<file path="config.mk">
export PLATFORM = asap7
export DESIGN_NAME = serial_subtractor_ctrl
export DESIGN_NICKNAME = d
export VERILOG_FILES = /design/src/rtl/serial_subtractor_ctrl.sv
export SDC_FILE = /design/constraint.sdc
export NUM_CORES = 1
export LEC_CHECK = 0
export BUFFER_PORTS_ARGS = -buffer_cell BUFx2_ASAP7_75t_R
export CAP_MARGIN = 20
export CORE_UTILIZATION = 45
export CORNER = BC
export DETAILED_ROUTE_END_ITERATION = 16
export HOLD_SLACK_MARGIN = 8.0
export PLACE_DENSITY_LB_ADDON = 0.12
export SETUP_SLACK_MARGIN = 5.0
export SYNTH_ARGS = -nofsm -noshare
export SYNTH_HDL_FRONTEND = slang
export SYNTH_SLANG_ARGS = --single-unit
</file>
<file path="constraint.sdc">
# times in ps, capacitances in fF
create_clock -name clk -period 260 [get_ports clk]
set_input_delay 0 -clock clk [delete_from_list [all_inputs] [get_ports clk]]
set_output_delay 0 -clock clk [all_outputs]
set_load 10 [all_outputs]
</file>
<file path="src/rtl/serial_subtractor_ctrl.sv">
// Bit-serial subtractor: one full-subtractor cell reused LSB first over WIDTH cycles.
// Three-state control (IDLE -> RUN -> DONE -> IDLE); D/bn hold the last completed result.
module serial_subtractor_ctrl #(
  parameter int unsigned WIDTH = 8
) (
  input  logic             clk,
  input  logic             rst,
  input  logic             start,
  input  logic [WIDTH-1:0] A,
  input  logic [WIDTH-1:0] B,
  input  logic             b,
  output logic             ready,
  output logic             busy,
  output logic             done,
  output logic [WIDTH-1:0] D,
  output logic             bn
);

  localparam int unsigned CW = $clog2(WIDTH + 1);

  typedef enum logic [1:0] {
    StIdle,
    StRun,
    StDone
  } state_e;

  state_e state_q, state_d;

  logic [WIDTH-1:0] a_q;
  logic [WIDTH-1:0] b_q;
  // Holds the low WIDTH-1 result bits; the final (MSB) bit goes straight into D.
  logic [WIDTH-2:0] res_q;
  logic             br_q;
  logic [CW-1:0]    cnt_q;

  logic bit_a, bit_b, diff_bit, br_next, last_bit;

  // Full-subtractor cell applied to the current operand LSBs.
  always_comb begin
    bit_a    = a_q[0];
    bit_b    = b_q[0];
    diff_bit = bit_a ^ bit_b ^ br_q;
    br_next  = (~bit_a & bit_b) | (~(bit_a ^ bit_b) & br_q);
    last_bit = (cnt_q == CW'(WIDTH - 1));
  end

  // State register.
  always_ff @(posedge clk or posedge rst) begin
    if (rst) begin
      state_q <= StIdle;
    end else begin
      state_q <= state_d;
    end
  end

  // Next-state logic and state-decoded status outputs.
  always_comb begin
    state_d = state_q;
    ready   = 1'b0;
    busy    = 1'b0;
    done    = 1'b0;
    unique case (state_q)
      StIdle: begin
        ready = 1'b1;
        if (start) state_d = StRun;
      end
      StRun: begin
        busy = 1'b1;
        if (last_bit) state_d = StDone;
      end
      StDone: begin
        done    = 1'b1;
        state_d = StIdle;
      end
      default: state_d = StIdle;
    endcase
  end

  // Operand shifters, borrow, bit counter and result registers.
  always_ff @(posedge clk or posedge rst) begin
    if (rst) begin
      a_q   <= '0;
      b_q   <= '0;
      res_q <= '0;
      br_q  <= 1'b0;
      cnt_q <= '0;
      D     <= '0;
      bn    <= 1'b0;
    end else begin
      unique case (state_q)
        StIdle: begin
          if (start) begin
            a_q   <= A;
            b_q   <= B;
            br_q  <= b;
            cnt_q <= '0;
          end
        end
        StRun: begin
          a_q   <= a_q >> 1;
          b_q   <= b_q >> 1;
          br_q  <= br_next;
          cnt_q <= cnt_q + CW'(1);
          res_q <= (WIDTH-1)'({diff_bit, res_q} >> 1);
          if (last_bit) begin
            D  <= {diff_bit, res_q};
            bn <= br_next;
          end
        end
        default: ;
      endcase
    end
  end

endmodule

</file>
# Yosys cells after proc, flatten, opt, wreduce, memory -nomap -nowiden
# Cells that the tools add are included.
[word_totals] output_inout_bits=12 regBits=39 word_cells=40
[classes] addsub=1 muxes=14 n_eq_ne=5 bitwise_logic=7 n_reduce_logical=5
[ops] operator="$pmux W8 S2" n=2
[ops] operator="$mux W8" n=2
[ops] operator="$pmux W4 S2" n=1
[ops] operator="$reduce_and A2 Y1" n=3
[ops] operator="$add A4 B1 Y4 const B" n=1
[ops] operator="$eq A4 B3 Y1 const B" n=1
[ops] operator="$mux W1" n=4
[ops] operator="$mux W2" n=2
[ops] operator="$mux W4" n=1
[ops] operator="$ne A2 B2 Y1 const B" n=2
[ops] operator="$pmux W2 S2" n=1
[ops] operator="$and A1 B1 Y1" n=2
[ops] operator="$eq A2 B1 Y1 const B" n=1
[ops] operator="$eq A2 B2 Y1 const B" n=1
[ops] operator="$logic_not A2 Y1" n=1
[ops] operator="$not A1 Y1" n=2
[ops] operator="$pmux W1 S2" n=1
[ops] operator="$reduce_bool A2 Y1" n=1
[ops] operator="$xor A1 B1 Y1" n=2
[ops] operator="$or A1 B1 Y1" n=1

# Longest topological paths before layout
# Gate-level depths: netlist (run 1).
[logic_depth] ltp_word=5 depth_mapped=6 depth_no_buf=5

# Worst setup path after synthesis (run 1)
# OpenSTA, ideal clock, no wires.
[synth_timing] path_type="register -> register" startpoint="reg state_q[0]" endpoint="reg b_q[0]" arrival_time_ps=162.7 stages_incl_launch_ff=7 slack_ps=82.1 setup_ps=15.2 path_cell_list="DFFASRHQNx1 -> INVx4 -> NAND2x2 -> INVx4 -> BUFx6f -> OA211x2 -> AOI21x1"
[synth_via] elab_chain_len=3
[synth_lines] element="start, declared" line_no="27" rtl="state_e state_q, state_d;"
[synth_lines] element="start signal, assigned" line_no="50" rtl="state_q <= StIdle;"
[synth_lines] element="start signal, assigned" line_no="52" rtl="state_q <= state_d;"
[synth_lines] element="$eq A2 B1 Y1 or $logic_not A2 Y1 (tied branches)" line_no="90" rtl="unique case (state_q)"
[synth_lines] element="$reduce_bool A2 Y1 (no line) or $ne A2 B2 Y1 (tied branches)"
[synth_lines] element="$reduce_and A2 Y1 (no line)"
[synth_lines] element="end signal, assigned" line_no="101" rtl="b_q <= b_q >> 1;"
[synth_lines] element="end, declared" line_no="30" rtl="logic [WIDTH-1:0] b_q;"
# Parallel ways exist; a longest one is shown, timed or not.
# A chain may end at the register's enable or synchronous reset.

# Worst setup path after layout (run 1)
[layout_timing] startpoint="reg state_q[1]" endpoint="out busy"
[layout_via] elab_chain_len=2
[layout_lines] element="$eq A2 B1 Y1" line_no="62" rtl="unique case (state_q)"
[layout_lines] element="$mux W1" line_no="62"
[layout_lines] element="end, declared" line_no="13" rtl="output logic busy,"
# Every way passes these cells.

==> impl_metrics.tcl, run 1 <==
set metrics [dict create \
    status "completed" \
    relSlewSlack_pct 59.7 \
    tightest_slew_ps 129 \
    dr_total_vias 2255 \
    r2r_slack_ps 46 \
    grt_pass1_wl_um 925 \
    arrival_ps 221 \
    synth_top_cell_area_share_pct 51.6 \
    final_util_pct 62.7 \
    rows 29 \
    finClkSkew_ps 3.41 \
    firstDrtPassIters 2 \
    ctsResizeCount 0 \
    cts_made_buffers 5 \
    yosys-top-cells-count "39 x DFFASRHQNx1, 33 x INVx1, 29 x AOI21x1" \
    port_buffers 31 \
    start_kind "flop" \
    maxSlewViolCount 0 \
    viasPerCell 5.86 \
    place_congestion 0.511 \
    path_class "flop to primary output" \
    synth-seq-cells 39 \
    critPathRequiredTime_ps 260 \
    core_um2 62.2 \
    drt_first_iter_violations 63 \
    yosysTopAreaCell "DFFASRHQNx1" \
    clk_pin_slew_ps 29 \
    cts_setup_buffers 0 \
    critPathCaptureType "primary output" \
    seq_area_frac_synth_pct 51.6 \
    ios 32 \
    cts_root_buf "BUFx2" \
    ys_warn_count 1 \
    rsz0062_at_grt "false" \
    synthTopCellsByArea "DFFASRHQNx1 52%, AOI21x1 12%, OA211x2 6.5%" \
    synthToLayoutAreaGrowth_pct 35.9 \
    synth_ff_type "DFFASRHQNx1" \
    clock-sinks 39 \
    r2r-start "state_q[1]" \
    setup_viol 0 \
    die_h_um 9.98 \
    min_period_ps 221 \
    syn_inst 194 \
    max_freq_ghz 4.52 \
    syn_area_per_cell_um2 0.148 \
    tritoncts "done" \
    cts_hold_buffers 61 \
    async_reset_ff_share_pct 100 \
    antennaDiodeCount 0 \
    crit_path_max_fanout 17 \
    wl_per_cell_um 1.41 \
    htreeDepth 2 \
    mappedNetlistArea_um2 28.7 \
    netlist-cell-type-count 25 \
    synth_most_common_cell "DFFASRHQNx1" \
    ir_worst_vdd_mv 6.61 \
    dieWidth_um 9.98 \
    holdWs_ps 8.39 \
    route.detailed.drc 0 \
    ff2ff_path_depth 5 \
    fin_crit_sh_pct 85.2 \
    grt_start_max_net_pins 22 \
    wirelength_um 543 \
    hold_violations 0 \
    die_area_um2 99.7 \
    hpwl_um 345 \
    first_global_vias 2150 \
    power_mw 1.42 \
    clockBufferDepth 2 \
    drive_above_1_share_pct 44.0 \
    clock_latency_ps 40 \
    fin_tns_setup_ps 0 \
    power_density_nw_per_um2 36400 \
    final_nets 347 \
    worstHoldPathType "input pin to asynchronous set/reset pin" \
    start_util_pct 46.1 \
    reg2reg_to "b_q[4]" \
    grt_usage_pct 7.28 \
    cap_violations 0 \
    grt_overflow 0 \
    antenna_left 0 \
    p_leak_nw 18.0 \
]
## sequential cells by signal (all words and copies together) (netlist names)
name,cells
cnt_q,4
a_q,8
res_q,7
b_q,8
br_q,1
state_q,2
D,8
bn,1
## worst max-delay path, stage by stage, from the launching register on
cell,delay [ps]
DFFASRHQNx1,81
NAND2x2,43
INVx4,21
BUFx2,32
## logic make-up after synthesis
family | Yosys count | synth area share [%]
AO/OA/AOI/OAI | 59 | 23.2
buffers and inverters | 47 | 9.51
AND/OR/NAND/NOR | 47 | 14.9
flip-flops | 39 | 51.6
adder cells (fa/ha/maj) | 1 | 0.712
other | 1 | 0.153
## report_power, final
group | switching, mW | total (mW) | internal (mW)
registers | 0.100 | 0.486 | 0.386
clock network | 0.0804 | 0.138 | 0.0578
logic | 0.425 | 0.793 | 0.367
total | 0.606 | 1.42 | 0.811
## layer usage
layer	vias to the layer above	wire length [µm]	global-route usage (%)	share of wire [%]
M1	864	-	-	-
M2	1236	197	15.7	36
M3	129	266	14.8	49
M4	26	51	2.05	9.4
M5	0	27	3.00	5.0
M6	0	0	0	0
M7	-	0	0	0
## area by class of cell
type / count / area, µm²
Tie cell: 39 / 1.71
Tap cell: 58 / 1.69
Sequential cell: 39 / 14.8
Multi-Input combinational cell: 107 / 11.1
Fill cell: 360 / 23.2
Clock inverter: 2 / 0.175
Clock buffer: 6 / 0.598
Timing Repair Buffer: 96 / 7.06
Inverter: 38 / 1.84
## how the worst max path moves through the flow
| stage | from | endpoint | slack, ps |
|---|---|---|---|
| after floorplan | state_q[0] | b_q[0] | 82 |
| after global routing | state_q[1] | busy | 30 |
| final | state_q[1] | busy | 39 |
| after CTS | state_q[1] | busy | 38 |
| after global placement | state_q[1] | cnt_q[3] | 56 |
| after detailed placement | state_q[1] | cnt_q[3] | 54 |
## stage by stage
step / std cells / cell area (µm²) / setup slack [ps]
after floorplan: 232 / 30.3 / 82.1
after detailed placement: 316 / 33.8 / 54.4
after CTS: 385 / 39.0 / 38.1
final: 385 / 39.0 / 38.5
after global routing: 385 / 39.0 / 30.0
after global placement: 316 / 33.8 / 56.0
## cells in the final DEF (no fill, tap or decap)
master       netlist  layout
AOI21x1           29      29
NAND2x2            1       1
OR2x2              1       1
BUFx3              1       4
AND2x2            12      12
INVx4              2       2
OR3x1             18      18
OR4x1              2       2
AO21x1             6       6
BUFx12             0       1
NOR2x1             2       2
INVx5              1       2
NOR3x1             1       1
DFFASRHQNx1       39      39
AND3x1             9       9
NAND2x1            1       1
OA211x2           16      16
INVx3              0       1
TIEHIx1            1      39
INVx1             33      33
BUFx2              5      97
AO22x1             1       1
OAI21x1            2       2
FAx1               1       1
INVx2              2       2
OA21x2             5       5
(Power assumes the default switching activity.)
==> run 2, diff against run 1 <==
- clock period: 260 -> 210 ps (I/O delays scaled with it)
==> impl_metrics.tcl, run 2 (synthesized netlist as in run 1, its figures left out) <==
set metrics [dict create \
    viasPerCell 5.60 \
    layout_common_cells "100 x BUFx2, 39 x DFFASRHQNx1, 39 x TIEHIx1" \
    die_h_um 9.98 \
    top_regs "D x8, a_q x8, b_q x8" \
    hold_path_depth 4 \
    clk_pin_slew_ps 28 \
    rsz0062_at_grt "false" \
    ff2ff_path_depth 6 \
    holdWs_ps 15.6 \
    arrival_ps 219 \
    core_um2 62.2 \
    final_nets 355 \
    cts_root_buf "BUFx2" \
    grt_overflow 0 \
    cp.depth 6 \
    hold_violations 0 \
    clock_latency_ps 40 \
    fin_ws_ps 19.5 \
    critPathRequiredTime_ps 239 \
    rows 29 \
    wirelength_um 545 \
    dieWidth_um 9.98 \
    port_buffers 31 \
    tritoncts "done" \
    max_stage_delay_ps 55 \
    cts_made_buffers 5 \
    antennaDiodeCount 0 \
    grt_usage_pct 7.45 \
    max_freq_ghz 5.25 \
    finalNonFillerCells 393 \
    htreeDepth 2 \
    clock-sinks 39 \
    fin_tns_setup_ps 0 \
    layout_commonest_cell "BUFx2" \
    grt_start_max_net_pins 40 \
    status "completed" \
    slowest_stage "DFFASRHQNx1" \
    crit_path_max_fanout 18 \
    worstHoldPathType "input pin to flop" \
    place_congestion 0.506 \
    p_leak_nw 18.7 \
    die_area_um2 99.7 \
    clockBufferDepth 2 \
    antenna_left 0 \
    final_util_pct 63.9 \
    stdcell_area_um2 39.7 \
    critPathTopFamily "buffers and inverters" \
    crit_chain "BUFx3, BUFx3, OR3x1, OA211x2, AOI21x1, BUFx2" \
    setup_viol 0 \
    hpwl_um 346 \
    first_global_vias 2226 \
    start_kind "flop" \
    dp_slack_ps 27.0 \
    min_period_ps 190 \
    dpl.cell_count 319 \
    synthToLayoutAreaGrowth_pct 38.4 \
    critPathBufInv 3 \
    crit_path_frequent_cell "BUFx3" \
    relSlewSlack_pct 71.4 \
    wl_per_cell_um 1.39 \
    dpl_cell_area_um2 34.1 \
    dr_total_vias 2201 \
    power_density_nw_per_um2 44700 \
    firstDrtPassIters 3 \
    power_mw 1.77 \
    ir_worst_vdd_mv 7.91 \
    maxSlewViolCount 0 \
    grt_pass1_wl_um 946 \
    route.detailed.drc 0 \
    critPathCaptureType "flop" \
    tightest_slew_ps 91.6 \
    fin_crit_sh_pct 90.7 \
    finClkSkew_ps 4.04 \
    drive_above_1_share_pct 45.4 \
    path_class "flop to flop" \
    drt_first_iter_violations 39 \
    ios 32 \
    cap_violations 0 \
    start_util_pct 46.1 \
]
[run 2: cell count changes in the layout (fill, tap and decap cells not counted)]
cell,delta
BUFx2,+3
BUFx6f,+1
BUFx3,+4
[run 2: tightest hold or removal path: stages]
cell     delay [ps]
BUFx2            10
BUFx2            17
OA21x2           31
OAI21x1          10
[run 2: per-layer routing]
metal / track usage (%) / routed length, µm / up-vias
M1: - / - / 880
M2: 15.5 / 208 / 1199
M3: 15.4 / 267 / 92
M4: 2.10 / 40 / 30
M5: 3.34 / 28 / 0
M6: 0 / 0 / 0
M7: 0 / 0 / -
[run 2: worst paths after layout]
| path | start | to | slack, ps |
|---|---|---|---|
| hold reg to reg | a_q[6] | a_q[6] | 39 |
| max in group asynchronous | rst | D[4] | 165 |
| setup reg to reg | state_q[0] | b_q[0] | 20 |
| hold / removal | start | cnt_q[2] | 16 |
| min in group asynchronous | rst | b_q[4] | 16 |
| setup / recovery | state_q[0] | b_q[0] | 20 |
[run 2: cell type report]
class / count / area, µm²
well taps: 58 / 1.69
clock buffers: 6 / 0.598
tie cells: 39 / 1.71
clock inverters: 2 / 0.175
flip-flops and latches: 39 / 14.8
repair buffers: 104 / 7.77
inverters: 38 / 1.84
fillers: 358 / 22.5
multi-input cells: 107 / 11.1
[run 2: repair_timing]
item,CTS,global route
setup endpoints to repair,1,1
hold buffers,63,1
pin swaps,0,1
resized for setup,0,0
endpoints found under the hold margin,57,1
setup buffers,1,1
[run 2: report_power, final]
part           leakage, nW  switching (mW)  total [mW]  internal, mW
Sequential            4.56           0.118       0.596         0.478
Combinational         13.6           0.537        1.01         0.471
Clock                0.576          0.0997       0.171        0.0714
Total                 18.7           0.755        1.77          1.02
==> run 3, diff against run 2 <==
- clock period: 210 -> 160 ps (I/O delays scaled with it)
==> impl_metrics.tcl, run 3 (synthesized netlist as in run 1, its figures left out) <==
set metrics [dict create \
    status "complete, but fails checks" \
    violations "negative setup slack" \
    wl_per_cell_um 1.53 \
    grt_start_max_net_pins 40 \
    setup_viol 15 \
    relSlewSlack_pct 71.8 \
    clock-sinks 39 \
    drive_above_1_share_pct 49.0 \
    reg2reg_to "a_q[1]" \
    clock_latency_ps 41 \
    slowest_stage "DFFASRHQNx1" \
    max_stage_delay_ps 46 \
    r2r_slack_ps -6 \
    dr_total_vias 2425 \
    min_period_ps 166 \
    wl_m4_um 54 \
    fin_crit_sh_pct 104 \
    p_int_mw 1.52 \
    top_regs "D x8, a_q x8, b_q x8" \
    tightest_slew_ps 90.3 \
    drt_first_iter_violations 30 \
    start_util_pct 46.1 \
    clockPowerShare_pct 7.2 \
    antenna_left 0 \
    route.detailed.drc 0 \
    ff2ff_path_depth 8 \
    htreeDepth 2 \
    wirelength_m2_um 237 \
    final_nets 379 \
    grt_usage_pct 8.31 \
    worstHoldPathType "input pin to flop" \
    r2r-start "state_q[0]" \
    switching_power_mw 1.07 \
    hpwl_um 390 \
    core_um2 62.2 \
    layout_commonest_cell "BUFx2" \
    hold_path_depth 5 \
    cts_made_buffers 5 \
    crit_chain "BUFx6f, INVx4, BUFx6f, NAND2x2, INVx4, BUFx3, OA211x2, AOI21x1" \
    path_class "flop to flop" \
    cap_violations 0 \
    combPwrFrac_pct 62.9 \
    switching_share_pct 41.2 \
    crit_path_max_fanout 5 \
    hold_violations 0 \
    max_freq_ghz 6.01 \
    die_area_um2 99.7 \
    arrival_ps 193 \
    first_global_vias 2352 \
    synthToLayoutAreaGrowth_pct 52.7 \
    p_leak_nw 25.2 \
    wirelength_um 638 \
    clockBufferDepth 2 \
    holdWs_ps 9.30 \
    grt_pass1_wl_mm 1.06 \
    power_density_nw_per_um2 59100 \
    die_h_um 9.98 \
    layout_common_cells "87 x BUFx2, 39 x DFFASRHQNx1, 39 x TIEHIx1" \
    ir_worst_vdd_mv 12.0 \
    holdPathEnd "a_q[7]" \
    rows 29 \
    grt_overflow 0 \
    critPathCaptureType "flop" \
    start_kind "flop" \
    maxSlewViolCount 0 \
    dieWidth_um 9.98 \
    port_buffers 31 \
    finClkSkew_ps 4.85 \
    tritoncts "done" \
    nFillCells 304 \
    rsz0062_at_grt "true" \
    firstDrtPassIters 4 \
    fin_ws_ps -6.40 \
    cts_root_buf "BUFx2" \
    ios 32 \
    routed-wl-m3_um 323 \
    min_from "start" \
    viasPerCell 5.82 \
    final_util_pct 70.5 \
    place_congestion 0.520 \
    pwr-share-seq_pct 29.9 \
    antennaDiodeCount 0 \
    clk_pin_slew_ps 29 \
    critPathRequiredTime_ps 186 \
]
==> run 3: power groups by stage <==
stage / Sequential, mW / Clock [mW] / Combinational [mW]
6_report: 0.773 / 0.187 / 1.63
5_1_grt: 0.783 / 0.198 / 1.69
4_1_cts: 0.773 / 0.190 / 1.59
3_5_place_dp: 0.788 / 0 / 1.33
3_3_place_gp: 0.787 / 0 / 1.32
2_1_floorplan: 0.789 / 0 / 1.11
==> run 3: what timing repair did <==
action,4_1_cts,5_1_grt
endpoints found under the setup margin,27,33
resized for setup,28,3
pin swaps,9,5
setup buffers,17,3
hold buffers,53,0
cloned,4,0
hold endpoints to repair,58,0
==> run 3: area by class of cell <==
cell class,count,area (µm²),share of cell area [%]
sequential,39,14.8,33.8
multi-input combinational,108,11.8,27.0
timing repair buffer,126,11.3,25.8
inverter,38,1.85,4.23
tie,39,1.71,3.89
tap,58,1.69,3.86
clock buffer,5,0.365,0.832
clock inverter,3,0.233,0.533
timing repair inverter,1,0.0729,0.166
==> run 3: stage by stage <==
step	power, mW	instance area [µm²]	worst slack (ps)	instances	TNS [ps]
CTS	2.55	43.4	-2.51	415	-20.1
finish	2.59	43.8	-6.40	417	-67.6
detailed placement	2.11	35.8	2.76	333	0
floorplan	1.89	30.8	-14.7	232	-191
global placement	2.10	35.8	4.12	333	0
global route	2.67	43.8	-9.09	417	-133
==> run 3: worst max path at each step <==
stage,start,to,slack [ps],cells past startpoint
after floorplan,state_q[0],b_q[0],-15,6
after global placement,b_q[0],D[7],4,4
after detailed placement,cnt_q[1],D[5],3,5
after CTS,state_q[0],b_q[6],-3,8
after global routing,state_q[0],a_q[1],-9,8
final,state_q[0],a_q[1],-6,8
==> run 3: metal layers <==
layer  GRT usage, %  part of all wire [%]
M7                0                     0
M6                0                     0
M5             2.83                   3.6
M4             2.01                   8.5
M3             17.1                    51
M2             18.6                    37
==> run 3: worst max-delay path: cells and delay by family (launching register included) <==
| family | cells | cell delay, ps |
|---|---|---|
| buffers and inverters | 5 | 60 |
| DFF | 1 | 46 |
| AOI/OAI and AO/OA | 2 | 31 |
| and+or+nand+nor | 1 | 12 |
